### src/rtl/pipe_pkg.sv
// Shared pipeline types: M-extension operation encoding (funct3 order) and
// the multiply/divide unit state enum.
package pipe_pkg;

  typedef enum logic [2:0] {
    OP_MUL    = 3'd0,
    OP_MULH   = 3'd1,
    OP_MULHSU = 3'd2,
    OP_MULHU  = 3'd3,
    OP_DIV    = 3'd4,
    OP_DIVU   = 3'd5,
    OP_REM    = 3'd6,
    OP_REMU   = 3'd7
  } muldiv_op_t;

  typedef enum logic [1:0] {
    MD_IDLE = 2'd0,
    MD_CALC = 2'd1,
    MD_DONE = 2'd2
  } muldiv_state_t;

  function automatic logic op_is_div(input muldiv_op_t op);
    return op[2];
  endfunction

endpackage

### src/rtl/muldiv_step.sv
// One iteration of the multiply/divide datapath: LSB-first shift-add for
// multiply, restoring shift-subtract for divide. Purely combinational.
module muldiv_step #(
  parameter int XLEN = 32
) (
  input  logic              is_div_i,
  input  logic [2*XLEN-1:0] acc_i,
  input  logic [XLEN-1:0]   opb_i,
  output logic [2*XLEN-1:0] acc_o
);

  logic [XLEN:0]   sum;
  logic [XLEN:0]   rem_sh;
  logic [XLEN-1:0] diff;

  always_comb begin
    sum    = {1'b0, acc_i[2*XLEN-1:XLEN]} + (acc_i[0] ? {1'b0, opb_i} : '0);
    rem_sh = {acc_i[2*XLEN-1:XLEN], acc_i[XLEN-1]};
    // Remainder after a successful subtract is below the divisor, so XLEN bits suffice.
    diff   = rem_sh[XLEN-1:0] - opb_i;
    if (is_div_i) begin
      if (rem_sh >= {1'b0, opb_i}) acc_o = {diff, acc_i[XLEN-2:0], 1'b1};
      else                         acc_o = {rem_sh[XLEN-1:0], acc_i[XLEN-2:0], 1'b0};
    end else begin
      acc_o = {sum, acc_i[XLEN-1:1]};
    end
  end

endmodule

### src/rtl/muldiv_unit.sv
// Iterative RV32M/RV64M multiply/divide unit (IDLE/CALC/DONE).
// Define MULDIV_FAST_MUL_EN for a single-cycle multiply path.
module muldiv_unit
  import pipe_pkg::*;
#(
  parameter int XLEN = 32
) (
  input  logic            clk,
  input  logic            rst_n,
  input  logic            start_i,
  input  muldiv_op_t      op_i,
  input  logic [XLEN-1:0] a_i,
  input  logic [XLEN-1:0] b_i,
  input  logic            flush_i,
  output logic            ready_o,
  output logic            busy_o,
  output logic            done_o,
  output logic [XLEN-1:0] result_o
);

  localparam int CW = $clog2(XLEN);
  localparam logic [XLEN-1:0] MOST_NEG = {1'b1, {(XLEN-1){1'b0}}};

  muldiv_state_t     state_q, state_d;
  logic [CW-1:0]     cnt_q, cnt_d;
  logic [XLEN-1:0]   result_q, result_d;
  muldiv_op_t        op_q, op_d;
  logic              sa_q, sa_d, sb_q, sb_d;
  logic [XLEN-1:0]   opb_q, opb_d;
  logic [2*XLEN-1:0] acc_q, acc_d, step_acc;

  logic              accept, sa_in, sb_in, b_zero, ovf;
  logic [XLEN-1:0]   a_mag, b_mag;
`ifdef MULDIV_FAST_MUL_EN
  logic [2*XLEN-1:0] fast_prod;
`endif

  // Apply result sign and pick the half / quotient / remainder the op wants.
  function automatic logic [XLEN-1:0] finish_res(input muldiv_op_t op, input logic [2*XLEN-1:0] acc,
                                                input logic sa, input logic sb);
    logic [2*XLEN-1:0] prod;
    logic [XLEN-1:0]   quo, rem;
    prod = (sa ^ sb) ? -acc : acc;
    quo  = (sa ^ sb) ? -acc[XLEN-1:0] : acc[XLEN-1:0];
    rem  = sa ? -acc[2*XLEN-1:XLEN] : acc[2*XLEN-1:XLEN];
    case (op)
      OP_MUL:                      return prod[XLEN-1:0];
      OP_MULH, OP_MULHSU, OP_MULHU: return prod[2*XLEN-1:XLEN];
      OP_DIV, OP_DIVU:             return quo;
      default:                     return rem;
    endcase
  endfunction

  muldiv_step #(.XLEN(XLEN)) u_step (
    .is_div_i (op_is_div(op_q)),
    .acc_i    (acc_q),
    .opb_i    (opb_q),
    .acc_o    (step_acc)
  );

  assign ready_o  = (state_q == MD_IDLE) || (state_q == MD_DONE);
  assign busy_o   = (state_q == MD_CALC);
  assign done_o   = (state_q == MD_DONE);
  assign result_o = result_q;

  always_comb begin
    accept = start_i && ready_o && !flush_i;
    sa_in  = a_i[XLEN-1] && (op_i == OP_MULH || op_i == OP_MULHSU || op_i == OP_DIV || op_i == OP_REM);
    sb_in  = b_i[XLEN-1] && (op_i == OP_MULH || op_i == OP_DIV || op_i == OP_REM);
    a_mag  = sa_in ? -a_i : a_i;
    b_mag  = sb_in ? -b_i : b_i;
    b_zero = op_is_div(op_i) && (b_i == '0);
    ovf    = (op_i == OP_DIV || op_i == OP_REM) && (a_i == MOST_NEG) && (b_i == '1);
`ifdef MULDIV_FAST_MUL_EN
    fast_prod = {{XLEN{1'b0}}, a_mag} * {{XLEN{1'b0}}, b_mag};
`endif

    state_d  = state_q;
    cnt_d    = cnt_q;
    result_d = result_q;
    op_d     = op_q;
    sa_d     = sa_q;
    sb_d     = sb_q;
    opb_d    = opb_q;
    acc_d    = acc_q;

    case (state_q)
      MD_CALC: begin
        acc_d = step_acc;
        cnt_d = cnt_q + CW'(1);
        if (cnt_q == CW'(XLEN-1)) begin
          state_d  = MD_DONE;
          cnt_d    = '0;
          result_d = finish_res(op_q, step_acc, sa_q, sb_q);
        end
      end
      default: begin
        state_d = MD_IDLE;
        if (accept) begin
          op_d  = op_i;
          sa_d  = sa_in;
          sb_d  = sb_in;
          cnt_d = '0;
          if (b_zero) begin
            state_d  = MD_DONE;
            result_d = op_i[1] ? a_i : '1;
          end else if (ovf) begin
            state_d  = MD_DONE;
            result_d = op_i[1] ? '0 : MOST_NEG;
`ifdef MULDIV_FAST_MUL_EN
          end else if (!op_is_div(op_i)) begin
            state_d  = MD_DONE;
            result_d = finish_res(op_i, fast_prod, sa_in, sb_in);
`endif
          end else begin
            state_d = MD_CALC;
            acc_d   = op_is_div(op_i) ? {{XLEN{1'b0}}, a_mag} : {{XLEN{1'b0}}, b_mag};
            opb_d   = op_is_div(op_i) ? b_mag : a_mag;
          end
        end
      end
    endcase

    // Abort wins over everything, including a same-cycle request.
    if (flush_i) begin
      state_d  = MD_IDLE;
      cnt_d    = '0;
      result_d = result_q;
    end
  end

  always_ff @(posedge clk or negedge rst_n) begin
    if (!rst_n) begin
      state_q  <= MD_IDLE;
      cnt_q    <= '0;
      result_q <= '0;
    end else begin
      state_q  <= state_d;
      cnt_q    <= cnt_d;
      result_q <= result_d;
    end
  end

  always_ff @(posedge clk) begin
    op_q  <= op_d;
    sa_q  <= sa_d;
    sb_q  <= sb_d;
    opb_q <= opb_d;
    acc_q <= acc_d;
  end

endmodule

### config.mk
export PLATFORM = ihp-sg13g2
export DESIGN_NAME = muldiv_unit
export DESIGN_NICKNAME = d
export VERILOG_FILES = /design/src/rtl/pipe_pkg.sv /design/src/rtl/muldiv_step.sv /design/src/rtl/muldiv_unit.sv
export SDC_FILE = /design/constraint.sdc
export NUM_CORES = 1
export LEC_CHECK = 0
export BUFFER_PORTS_ARGS = -buffer_cell sg13g2_buf_4
export CAP_MARGIN = 30
export CORE_MARGIN = 18
export CORE_UTILIZATION = 55
export CTS_CLUSTER_DIAMETER = 120
export DETAILED_ROUTE_END_ITERATION = 16
export PLACE_DENSITY = 0.76
export SETUP_SLACK_MARGIN = 0.4
export SLEW_MARGIN = 25
export SYNTH_ARGS = -nofsm -noshare
export SYNTH_HDL_FRONTEND = slang
export SYNTH_SLANG_ARGS = --single-unit
### constraint.sdc
create_clock -name clk -period 2.8 [get_ports clk]
set_clock_uncertainty 0.1 [all_clocks]
set_input_delay 0.28 -clock clk [delete_from_list [all_inputs] [get_ports clk]]
set_output_delay 0.28 -clock clk [all_outputs]
set_load 0.02 [all_outputs]
==> impl_metrics.py, run 1 <==
metrics = {
    "cts": {
        "cts-buffers-inserted": 49,
        "tritoncts": "built",
        "cts-root-to-sink-buffers": 3,
        "path_clk_slew_ns": 0.03,
        "cts.sinks": 140,
        "worst_skew_pair.late_latency_ns": 0.38,
        "cts.htree.levels": 5,
        "cts_root_buffer": "sg13g2_buf_8",
    },
    "critical_path": {
        "timing.setup.critical_path_class": "flip-flop to flip-flop",
        "reg2reg_depth": 23,
        "startpoint_of_the_worst_slack_reg_to_reg_timing_path": "opb_q[2]$_DFFE_PP_",
        "critical_path.endpoint_type": "flip-flop",
        "worst-path-max-fanout": 6,
        "max_stage_delay_ns": 0.26,
        "timing.critical_path.arrival_ns": 3.77,
        "cpLargestDelayFamily": "compound AO/OA/AOI/OAI gates",
        "crit_cells": 23,
        "timing.critical_path.cells": "buf_1, nand2b_1, a21oi_1, a221oi_1, buf_2, buf_4, buf_8, or4_1, buf_2, a22oi_1, mux2_1, a22oi_1, xor2_1, mux2_2, buf_1, nor4_2, buf_2, nand4_1, o21ai_1, xnor2_1, a221oi_1, o21ai_1, mux2_1",
        "crit_path_frequent_cell": "sg13g2_buf_2",
        "critical_path_required_time_ns": 2.97,
        "critical_path.slowest_cell": "sg13g2_or4_1",
        "crit_start": "opb_q[2]$_DFFE_PP_",
        "timing.critical_path.to": "result_o[21]$_DFFE_PN0P_",
        "timing.reg2reg.setup_slack_ns": -0.81,
        "worstSetupStartpointType": "flip-flop",
        "worst_r2r_endpoint": "result_o[21]$_DFFE_PN0P_",
        "crit_buf_inv": 7,
    },
    "route": {
        "metal3_length_mm": 48.4,
        "detail_route.wl_per_cell_um": 33.4,
        "drt_first_iter_violations": 3421,
        "antenna_violating_nets_post_route": 0,
        "detailroute.via_count": 27800,
        "drcViolationCount": 0,
        "drt-total-wl_mm": 127,
        "metal2Wirelength_mm": 48.9,
        "firstDrtPassIters": 5,
        "via_per_instance_ratio": 7.33,
        "metal4RoutedLength_mm": 27.9,
    },
    "global_route": {
        "global_route_wire_length_before_repair_mm": 165,
        "grt_usage_pct": 17.5,
        "initial_antenna_violation_count": 0,
        "grt_overflow_total": 0,
        "maximum_number_of_pins_on_one_net_before_global_route_repair": 17,
        "grt_pass1_vias": 23500,
    },
    "yosys": {
        "synth_cell_type_count": 39,
        "ys.flop_type": "sg13g2_dfrbpq_1",
        "ys_ff_latch": 140,
        "synth_top_area_cell": "sg13g2_dfrbpq_1",
        "syn-cell-area_mm2": 0.0331,
        "synth_top_area_share_pct": 20.7,
        "seq_area_frac_synth_pct": 20.7,
        "ys.warnings.count": 1,
        "synth.top_cells.by_area": "sg13g2_dfrbpq_1 (21%), sg13g2_o21ai_1 (8.6%), sg13g2_a21oi_1 (6.5%)",
        "synth.avg_cell_area_um2": 11.8,
        "synth_cells": 2812,
    },
    "job": {
        "max_cap_violations": 0,
    },
    "die": {
        "taps": 0,
        "die_height_um": 281,
        "core_area_mm2": 0.0592,
        "initial_core_util_pct": 55.9,
        "fp.dieArea_mm2": 0.0791,
        "floorplan.die.width_um": 281,
        "io_pins": 106,
        "fp-row-count": 64,
    },
    "timing": {
        "clock.fmax_mhz": 277,
        "fin_ws_ns": -0.809,
        "period_needed_ns": 3.61,
        "report.final.setup_viol": 38,
        "drv_fanout": 1,
        "final-max-slew-violation-count": 0,
        "grt_setup_unrepaired": "yes",
        "hold_viol_final": 0,
        "slew_headroom_pct": 81.5,
        "period_share_pct": 129,
        "worstMarginPinSlew_ns": 0.465,
    },
    "layout": {
        "final_core_util_pct": 76.4,
        "antenna-diode-count": 0,
        "post_route_cells_drive_above_1_share_pct": 16.8,
        "n_fill_cell": 2220,
        "syn_to_final_growth_pct": 36.8,
        "final_net_count": 3857,
    },
    "power": {
        "report.power.total_mw": 19.8,
        "power.static_leakage_nw": 1320,
        "worst_voltage_drop_across_the_vdd_grid_v": 0.0115,
        "p_per_area_mw_per_mm2": 438,
    },
    "status": {
        "status": "finished with violations",
        "violations": "max-fanout violations, negative setup slack",
    },
    "placed_design": {
        "post-dp-hpwl_mm": 80.7,
        "port_buffers": 105,
        "finalWeightedCongestion": 0.567,
    },
    "hold_path": {
        "worstHoldPathType": "input pin to flip-flop",
    },
}
==> power breakdown <==
group          internal [mW]  switching [mW]
logic                   5.52            7.50
registers               3.63           0.550
clock network           1.71           0.905
total                   10.9            8.95
==> worst register-to-register path, delay by kind of cell (launching register included) <==
kind	cells	stage delay [ns]
flops	1	0.21
mux	3	0.53
simple gates	4	0.70
buf+inv	7	0.73
compound gates	7	0.94
xor+xnor	2	0.28
==> logic make-up after synthesis <==
family          count (synthesis)  synth area share, %
compound gates                739                 22.4
xor+xnor                      205                 9.00
buf+inv                       485                 12.2
flops                         140                 20.7
mux                            92                 5.05
other cells                     1               0.0219
simple gates                 1150                 30.7
==> what timing repair did <==
item,in CTS,in global routing
hold endpoints to repair,5,0
hold buffers,2,0
gates cloned,0,0
pin swaps,137,111
setup buffers,142,75
gates resized for setup,238,149
setup endpoints to repair,129,131
==> layer usage <==
layer   part of all wire (%)  vias up  global-route usage [%]
Metal1                     -    11600                       -
Metal2                    39    12500                    42.5
Metal3                    38     3497                    25.4
Metal4                    22      223                    4.47
Metal5                   1.2        -                   0.116
==> synth_stat cells, types with 2 or more instances <==
| cell type | instances |
|---|---|
| sg13g2_nor2_2 | 5 |
| sg13g2_nor2_1 | 267 |
| sg13g2_xnor2_1 | 137 |
| sg13g2_nor2b_2 | 2 |
| sg13g2_nor4_2 | 9 |
| sg13g2_buf_1 | 234 |
| sg13g2_or4_1 | 22 |
| sg13g2_inv_2 | 2 |
| sg13g2_nor3_2 | 6 |
| sg13g2_or2_1 | 25 |
| sg13g2_nand2_1 | 289 |
| sg13g2_a21oi_1 | 238 |
| sg13g2_nor3_1 | 70 |
| sg13g2_a221oi_1 | 71 |
| sg13g2_buf_2 | 102 |
| sg13g2_and4_1 | 19 |
| sg13g2_nand2_2 | 2 |
| sg13g2_buf_4 | 32 |
| sg13g2_a22oi_1 | 68 |
| sg13g2_or3_1 | 16 |
| sg13g2_nand2b_1 | 69 |
| sg13g2_buf_8 | 14 |
| sg13g2_nor4_1 | 29 |
| sg13g2_nor2b_1 | 65 |
| sg13g2_and3_1 | 19 |
| sg13g2_dfrbpq_1 | 140 |
| sg13g2_nand3b_1 | 16 |
| sg13g2_inv_1 | 100 |
| sg13g2_xor2_1 | 68 |
| sg13g2_a21oi_2 | 2 |
| sg13g2_and2_1 | 62 |
| sg13g2_nand3_1 | 110 |
| sg13g2_o21ai_1 | 313 |
| sg13g2_nand4_1 | 48 |
| sg13g2_a21o_1 | 46 |
| sg13g2_mux2_1 | 92 |
==> area by class of cell <==
type                            count  area [um2]  share of cell area (%)
Sequential cell                   140        6880                    15.2
Clock inverter                     12        65.3                   0.144
Inverter                          102         575                    1.27
Tie cell                          101         733                    1.62
Timing Repair Buffer             1206       12400                    27.4
Multi-Input combinational cell   2186       23100                    51.0
Clock buffer                       49        1500                    3.32
==> state kept, by name (all words and copies together), names as in the netlist <==
register,cells
acc_q,64
opb_q,32
result_o,32
cnt_q,5
op_q,3
state_q,2
sa_q,1
sb_q,1
==> worst min path at each step <==
stage / from / end / slack [ns] / depth (start not counted)
finish: flush_i / cnt_q[1]$_DFFE_PN0P_ / 0.12 / 3
global route: flush_i / cnt_q[1]$_DFFE_PN0P_ / 0.08 / 3
CTS: flush_i / cnt_q[1]$_DFFE_PN0P_ / 0.06 / 3
detailed placement: result_o[6]$_DFFE_PN0P_ / result_o[6]$_DFFE_PN0P_ / 0.20 / 2
global placement: result_o[1]$_DFFE_PN0P_ / result_o[1]$_DFFE_PN0P_ / 0.20 / 2
floorplan: cnt_q[4]$_DFFE_PN0P_ / cnt_q[4]$_DFFE_PN0P_ / 0.19 / 2
==> placed cells by master, fill, tap and decap left out, drive strengths merged, types with 25 or more instances in the layout <==
| master | instances |
|---|---|
| nor2 | 272 |
| and2 | 62 |
| buf | 1253 |
| mux2 | 92 |
| a221oi | 71 |
| xnor2 | 137 |
| o21ai | 313 |
| a21o | 47 |
| or2 | 25 |
| xor2 | 68 |
| dfrbpq | 140 |
| nand2b | 69 |
| nor4 | 38 |
| nor3 | 76 |
| inv | 114 |
| tiehi | 101 |
| a21oi | 240 |
| nand3 | 110 |
| nor2b | 67 |
| a22oi | 68 |
| nand2 | 291 |
| nand4 | 48 |
==> through the flow <==
stage | std cells | worst slack (ns) | hold slack, ns | setup TNS (ns) | area, um2
floorplan | 2912 | -0.240 | 0.187 | -18.70 | 34500
global placement | 3513 | -0.359 | 0.196 | -24.70 | 39200
detailed placement | 3516 | -0.499 | 0.198 | -28.95 | 39300
CTS | 3721 | -0.342 | 0.0581 | -7.13 | 43700
global route | 3796 | -0.911 | 0.0751 | -25.89 | 45200
finish | 3796 | -0.809 | 0.118 | -21.70 | 45200
Power figures use the tool's default switching activity.
==> inputs of run 2 (changes only) <==
--- a/config.mk
+++ b/config.mk
@@ -7,13 +7,12 @@
 export LEC_CHECK = 0
 export BUFFER_PORTS_ARGS = -buffer_cell sg13g2_buf_4
 export CAP_MARGIN = 30
-export CORE_MARGIN = 18
-export CORE_UTILIZATION = 55
+export CORE_MARGIN = 20
+export CORE_UTILIZATION = 58
 export CTS_CLUSTER_DIAMETER = 120
 export DETAILED_ROUTE_END_ITERATION = 16
-export PLACE_DENSITY = 0.76
+export PLACE_DENSITY = 0.79
 export SETUP_SLACK_MARGIN = 0.4
-export SLEW_MARGIN = 25
 export SYNTH_ARGS = -nofsm -noshare
 export SYNTH_HDL_FRONTEND = slang
 export SYNTH_SLANG_ARGS = --single-unit
==> run 2 against run 1 <==
Against the previous run:
- the run still ends with max-fanout violations, negative setup slack unresolved
- global-route usage up 2.2 points
- sequential power about the same
- via count up 7.0%
- register-to-register slack worse by 0.17 ns
- first-iteration DRC count up 46%
- cell area down 0.87%
- maximum frequency down 4.4%
- power up 1.5%
- sequential cell count unchanged
- combinational power about the same
- clock power up 2%
- non-clock buffer count down 35
==> impl_metrics.py, run 2 (synthesis gave the netlist of run 1 again) <==
metrics = {
    "global_route": {
        "most_crowded_layer_after_global_routing": "Metal2",
        "maximum_number_of_pins_on_one_net_before_global_route_repair": 17,
        "global_route.usage.metal4_pct": 7.69,
        "grt_overflow_total": 0,
        "use_metal2_pct": 46.9,
        "global_route_wire_length_before_repair_mm": 179,
        "grt_pass1_vias": 24800,
        "grt_usage_pct": 19.8,
        "global_routing_usage_on_metal3_pct": 27.3,
        "initial_antenna_violation_count": 0,
    },
    "layout": {
        "layout_common_cells": "sg13g2_buf_1 (818), sg13g2_o21ai_1 (313), sg13g2_nand2_1 (247)",
        "number_of_flip_flops_under_the_largest_register_name": 64,
        "final_net_count": 3822,
        "max_flop_register": "acc_q",
        "final-instance-count-excl-fill": 3761,
        "syn_to_final_growth_pct": 35.6,
        "final_cell_area_mm2": 0.0448,
        "layout.cells.most_common": "sg13g2_buf_1",
        "n_fill_cell": 1770,
        "post_route_cells_drive_above_1_share_pct": 16.8,
        "antenna-diode-count": 0,
    },
    "timing": {
        "setup_tns_ns": -39.36,
        "slew_headroom_pct": 81.0,
        "clock.fmax_mhz": 265,
        "final-max-slew-violation-count": 0,
        "grt_setup_unrepaired": "yes",
        "drv_fanout": 1,
        "worstMarginPinSlew_ns": 0.477,
        "hold_viol_final": 0,
        "period_needed_ns": 3.78,
        "period_share_pct": 135,
        "report.final.setup_viol": 128,
        "fin_ws_ns": -0.977,
    },
    "die": {
        "core_area_mm2": 0.0559,
        "taps": 0,
        "fp.dieArea_mm2": 0.0777,
        "fp-row-count": 62,
        "die_height_um": 279,
        "initial_core_util_pct": 59.2,
        "io_pins": 106,
        "floorplan.die.width_um": 279,
    },
    "power": {
        "p_per_area_mw_per_mm2": 448,
        "power_report.internal_total_mw": 10.6,
        "power_frac_clock_pct": 13.3,
        "pwr-share-comb_pct": 65.9,
        "worst_voltage_drop_across_the_vdd_grid_v": 0.0109,
        "power.sequential.fraction_pct": 20.9,
        "p_sw_mw": 9.49,
        "switching_share_pct": 47.2,
        "power.static_leakage_nw": 1180,
    },
    "cts": {
        "cts.htree.levels": 5,
        "cts-root-to-sink-buffers": 3,
        "cts.sinks": 140,
        "tritoncts": "built",
        "worst_skew_pair.late_latency_ns": 0.40,
        "cts_root_buffer": "sg13g2_buf_8",
        "path_clk_slew_ns": 0.03,
        "cts-buffers-inserted": 49,
    },
    "critical_path": {
        "max_stage_delay_ns": 0.34,
        "timing.setup.critical_path_class": "flip-flop to flip-flop",
        "worst-path-max-fanout": 6,
        "timing.critical_path.arrival_ns": 3.91,
        "worstSetupStartpointType": "flip-flop",
        "critical_path.slowest_cell": "sg13g2_a221oi_1",
        "critical_path_required_time_ns": 2.93,
        "critical_path.endpoint_type": "flip-flop",
    },
    "route": {
        "drcViolationCount": 0,
        "detail_route.wl_per_cell_um": 38.3,
        "via_per_instance_ratio": 7.92,
        "drt_first_iter_violations": 4998,
        "detailroute.via_count": 29800,
        "firstDrtPassIters": 7,
        "drt-total-wl_mm": 144,
        "antenna_violating_nets_post_route": 0,
    },
    "job": {
        "max_cap_violations": 0,
    },
    "status": {
        "status": "finished with violations",
        "violations": "max-fanout violations, negative setup slack",
    },
    "placed_design": {
        "placedInstanceArea_mm2": 0.0394,
        "finalWeightedCongestion": 0.587,
        "post-dp-hpwl_mm": 80.6,
        "port_buffers": 105,
        "place_inst": 3533,
        "placement.setup.worst_slack_ns": -0.456,
    },
    "hold_path": {
        "worstHoldPathType": "input pin to flip-flop",
    },
}
[run 2: cell types whose count changed in the layout (fill, tap and decap cells not counted), sizes merged]
cell and delta:
buf -35
[run 2: power by group through the flow]
stage | clock network [mW] | registers, mW | logic, mW
3_3_place_gp | 0 | 4.05 | 9.61
5_1_grt | 2.69 | 4.21 | 13.6
3_5_place_dp | 0 | 4.07 | 9.97
2_1_floorplan | 0 | 3.90 | 6.70
6_report | 2.67 | 4.20 | 13.2
4_1_cts | 2.53 | 4.08 | 10.8
[run 2: metrics by stage]
stage	power [mW]	hold slack, ns	utilization, %
2_1_floorplan	10.6	0.187	-
3_3_place_gp	13.7	0.195	70.5
3_5_place_dp	14.0	0.200	70.5
4_1_cts	17.4	0.0706	78.0
5_1_grt	20.5	0.116	80.2
6_report	20.1	0.148	80.2
[run 2: path summary, 6_finish.rpt]
kind / start / endpoint / slack (ns) / cells after the start
worst max-delay path: opb_q[0]$_DFFE_PP_ / result_o[27]$_DFFE_PN0P_ / -0.98 / 25
worst min-delay path: flush_i / cnt_q[4]$_DFFE_PN0P_ / 0.15 / 3
worst max register to register: opb_q[0]$_DFFE_PP_ / result_o[27]$_DFFE_PN0P_ / -0.98 / 25
worst min register to register: result_o[3]$_DFFE_PN0P_ / result_o[3]$_DFFE_PN0P_ / 0.21 / 2
max in group asynchronous: rst_n / result_o[16]$_DFFE_PN0P_ / 1.57 / 4
min in group asynchronous: rst_n / cnt_q[3]$_DFFE_PN0P_ / 0.37 / 2
[run 2: area by class of cell]
class | count | area (um2) | share of cell area (%)
clock inverter | 12 | 65.3 | 0.146
inverter | 102 | 577 | 1.29
tie | 101 | 733 | 1.63
clock buffer | 49 | 1500 | 3.35
sequential | 140 | 6870 | 15.3
timing repair buffer | 1171 | 12000 | 26.7
multi-input combinational | 2186 | 23100 | 51.6
[run 2: metal layers]
layer	part of all wire [%]	wire, um	vias up
Metal1	-	-	11500
Metal2	35	50100	13000
Metal3	36	51500	4741
Metal4	28	40000	504
Metal5	1.6	2320	-
[run 2: critical path, delay by kind of cell (launching register included)]
family                 cells  cell delay (ns)
AO/OA/AOI/OAI              9             1.51
buffers and inverters     10             1.15
AND/OR/NAND/NOR            5             0.50
XOR/XNOR                   1             0.15
flip-flops                 1             0.19
[run 2: what timing repair did]
item | CTS | global route
resized for setup | 235 | 122
hold endpoints to repair | 5 | 0
hold buffers | 2 | 0
pin swaps | 144 | 118
setup buffers | 113 | 52
endpoints found under the setup margin | 129 | 130
==> inputs of run 3 (changes only) <==
==> constraint.sdc (replaced) <==
create_clock -name clk -period 2.8 [get_ports clk]
set_clock_uncertainty 0.1 [all_clocks]
set_input_delay 0.28 -clock clk [delete_from_list [all_inputs] [get_ports clk]]
set_output_delay 0.28 -clock clk [all_outputs]
set_load 0.01 [all_outputs]
==> run 3 against run 2 <==
Against the previous run:
- the run still ends with max-fanout violations, negative setup slack unresolved
- die area unchanged
- largest power group unchanged
- highest routed layer unchanged
- sequential cell count unchanged
- sequential power hardly changed
- maximum frequency is 0.39% lower
- sequential share of layout area decreased by 0.11 points
==> impl_metrics.py, run 3 (synthesis gave the netlist of run 1 again) <==
metrics = {
    "status": {
        "status": "finished with violations",
        "violations": "max-fanout violations, negative setup slack",
    },
    "timing": {
        "setup_tns_ns": -67.13,
        "final-max-slew-violation-count": 0,
        "report.final.setup_viol": 130,
        "slew_headroom_pct": 79.2,
        "drv_fanout": 1,
        "final.hold.worst_slack_ns": 0.112,
        "fin_ws_ns": -0.991,
        "clock.fmax_mhz": 264,
        "period_needed_ns": 3.79,
        "hold_viol_final": 0,
        "period_share_pct": 135,
        "grt_setup_unrepaired": "yes",
        "worstMarginPinSlew_ns": 0.521,
    },
    "hold_path": {
        "worstHoldPathType": "input pin to flip-flop",
    },
    "layout": {
        "final_cell_area_mm2": 0.0451,
        "final_net_count": 3838,
        "post_route_cells_drive_above_1_share_pct": 16.1,
        "layout.cells.most_common": "sg13g2_buf_1",
        "final-instance-count-excl-fill": 3777,
        "syn_to_final_growth_pct": 36.4,
        "final_core_util_pct": 80.7,
        "antenna-diode-count": 0,
        "number_of_flip_flops_under_the_largest_register_name": 64,
        "max_flop_register": "acc_q",
        "layout_common_cells": "sg13g2_buf_1 (836), sg13g2_o21ai_1 (313), sg13g2_nand2_1 (249)",
    },
    "placed_design": {
        "placement.setup.worst_slack_ns": -0.596,
        "post-dp-hpwl_mm": 80.7,
        "port_buffers": 105,
        "finalWeightedCongestion": 0.578,
        "placedInstanceArea_mm2": 0.0394,
        "place_inst": 3541,
    },
    "route": {
        "detailroute.via_count": 30200,
        "antenna_violating_nets_post_route": 0,
        "drt-total-wl_mm": 148,
        "drt_first_iter_violations": 5118,
        "detail_route.wl_per_cell_um": 39.1,
        "via_per_instance_ratio": 8.00,
        "drcViolationCount": 0,
        "firstDrtPassIters": 8,
    },
    "job": {
        "max_cap_violations": 0,
    },
    "power": {
        "p_sw_mw": 9.32,
        "p_per_area_mw_per_mm2": 434,
        "power_report.internal_total_mw": 10.3,
        "power.sequential.fraction_pct": 21.6,
        "switching_share_pct": 47.6,
        "power_frac_clock_pct": 13.6,
        "power.static_leakage_nw": 1190,
        "pwr-share-comb_pct": 64.8,
        "report.power.total_mw": 19.6,
        "worst_voltage_drop_across_the_vdd_grid_v": 0.0163,
    },
    "die": {
        "io_pins": 106,
        "taps": 0,
        "die_height_um": 279,
        "floorplan.die.width_um": 279,
        "core_area_mm2": 0.0559,
        "fp.dieArea_mm2": 0.0777,
        "initial_core_util_pct": 59.2,
        "fp-row-count": 62,
    },
    "global_route": {
        "grt_overflow_total": 0,
        "maximum_number_of_pins_on_one_net_before_global_route_repair": 17,
        "grt_pass1_vias": 25200,
        "global_route.usage.metal4_pct": 8.82,
        "use_metal2_pct": 47.9,
        "global_route_wire_length_before_repair_mm": 184,
        "initial_antenna_violation_count": 0,
        "grt_usage_pct": 20.4,
        "global_routing_usage_on_metal3_pct": 27.9,
        "most_crowded_layer_after_global_routing": "Metal2",
    },
    "critical_path": {
        "critical_path_required_time_ns": 2.96,
        "worstSetupStartpointType": "flip-flop",
        "timing.critical_path.arrival_ns": 3.95,
        "worst-path-max-fanout": 4,
        "critical_path.endpoint_type": "flip-flop",
        "timing.setup.critical_path_class": "flip-flop to flip-flop",
    },
    "cts": {
        "cts_root_buffer": "sg13g2_buf_8",
        "worst_skew_pair.late_latency_ns": 0.40,
        "tritoncts": "built",
        "path_clk_slew_ns": 0.03,
        "cts-root-to-sink-buffers": 3,
        "cts.sinks": 140,
        "cts.htree.levels": 5,
        "cts-buffers-inserted": 49,
    },
}
run 3: layer usage:
| layer | wire length (um) | share of wire, % |
|---|---|---|
| Metal2 | 50400 | 34 |
| Metal4 | 41700 | 28 |
| Metal5 | 3940 | 2.7 |
| Metal3 | 51700 | 35 |
run 3: worst max-delay path, stage by stage (launching register included):
cell             delay [ns]
sg13g2_dfrbpq_2        0.19
sg13g2_nor2b_2         0.11
sg13g2_a221oi_1        0.14
sg13g2_buf_2           0.13
sg13g2_a221oi_1        0.08
sg13g2_buf_2           0.13
sg13g2_buf_8           0.09
sg13g2_or4_1           0.30
sg13g2_buf_1           0.11
sg13g2_a21oi_2         0.12
sg13g2_o21ai_1         0.16
sg13g2_nand2_2         0.07
sg13g2_buf_1           0.08
sg13g2_buf_1           0.11
sg13g2_a221oi_1        0.12
sg13g2_a21o_1          0.14
sg13g2_a221oi_1        0.14
sg13g2_buf_2           0.12
sg13g2_buf_2           0.09
sg13g2_nand4_1         0.13
sg13g2_buf_2           0.14
sg13g2_o21ai_1         0.18
sg13g2_xnor2_1         0.14
sg13g2_a221oi_1        0.24
sg13g2_o21ai_1         0.16
sg13g2_mux2_1          0.15
run 3: cell type report:
class	count	area (um2)
fillers	1630	10800
tie cells	101	733
flip-flops and latches	140	6870
inverters	102	564
clock inverters	12	65.3
clock buffers	49	1500
multi-input cells	2186	23000
repair buffers	1187	12400
run 3: repair_timing:
item	CTS	global route
hold buffers	2	0
endpoints found under the setup margin	130	130
resized for setup	213	136
gates cloned	0	0
setup buffers	106	67
hold endpoints to repair	6	0
pin swaps	123	118
run 3: path summary, 6_finish.rpt:
kind | from | to | slack (ns) | cells after the start
max | opb_q[0]$_DFFE_PP_ | result_o[21]$_DFFE_PN0P_ | -0.99 | 25
min | flush_i | cnt_q[4]$_DFFE_PN0P_ | 0.11 | 3
max reg2reg | opb_q[0]$_DFFE_PP_ | result_o[21]$_DFFE_PN0P_ | -0.99 | 25
min reg2reg | result_o[5]$_DFFE_PN0P_ | result_o[5]$_DFFE_PN0P_ | 0.23 | 1
max in group asynchronous | rst_n | result_o[22]$_DFFE_PN0P_ | 1.39 | 5
min in group asynchronous | rst_n | cnt_q[2]$_DFFE_PN0P_ | 0.36 | 2
run 3: power groups by stage:
stage	logic (mW)	registers, mW	clock network (mW)
2_1_floorplan	6.70	3.83	0
3_3_place_gp	9.55	4.05	0
3_5_place_dp	9.90	4.08	0
4_1_cts	10.6	4.09	2.53
5_1_grt	13.0	4.24	2.71
6_report	12.7	4.23	2.66
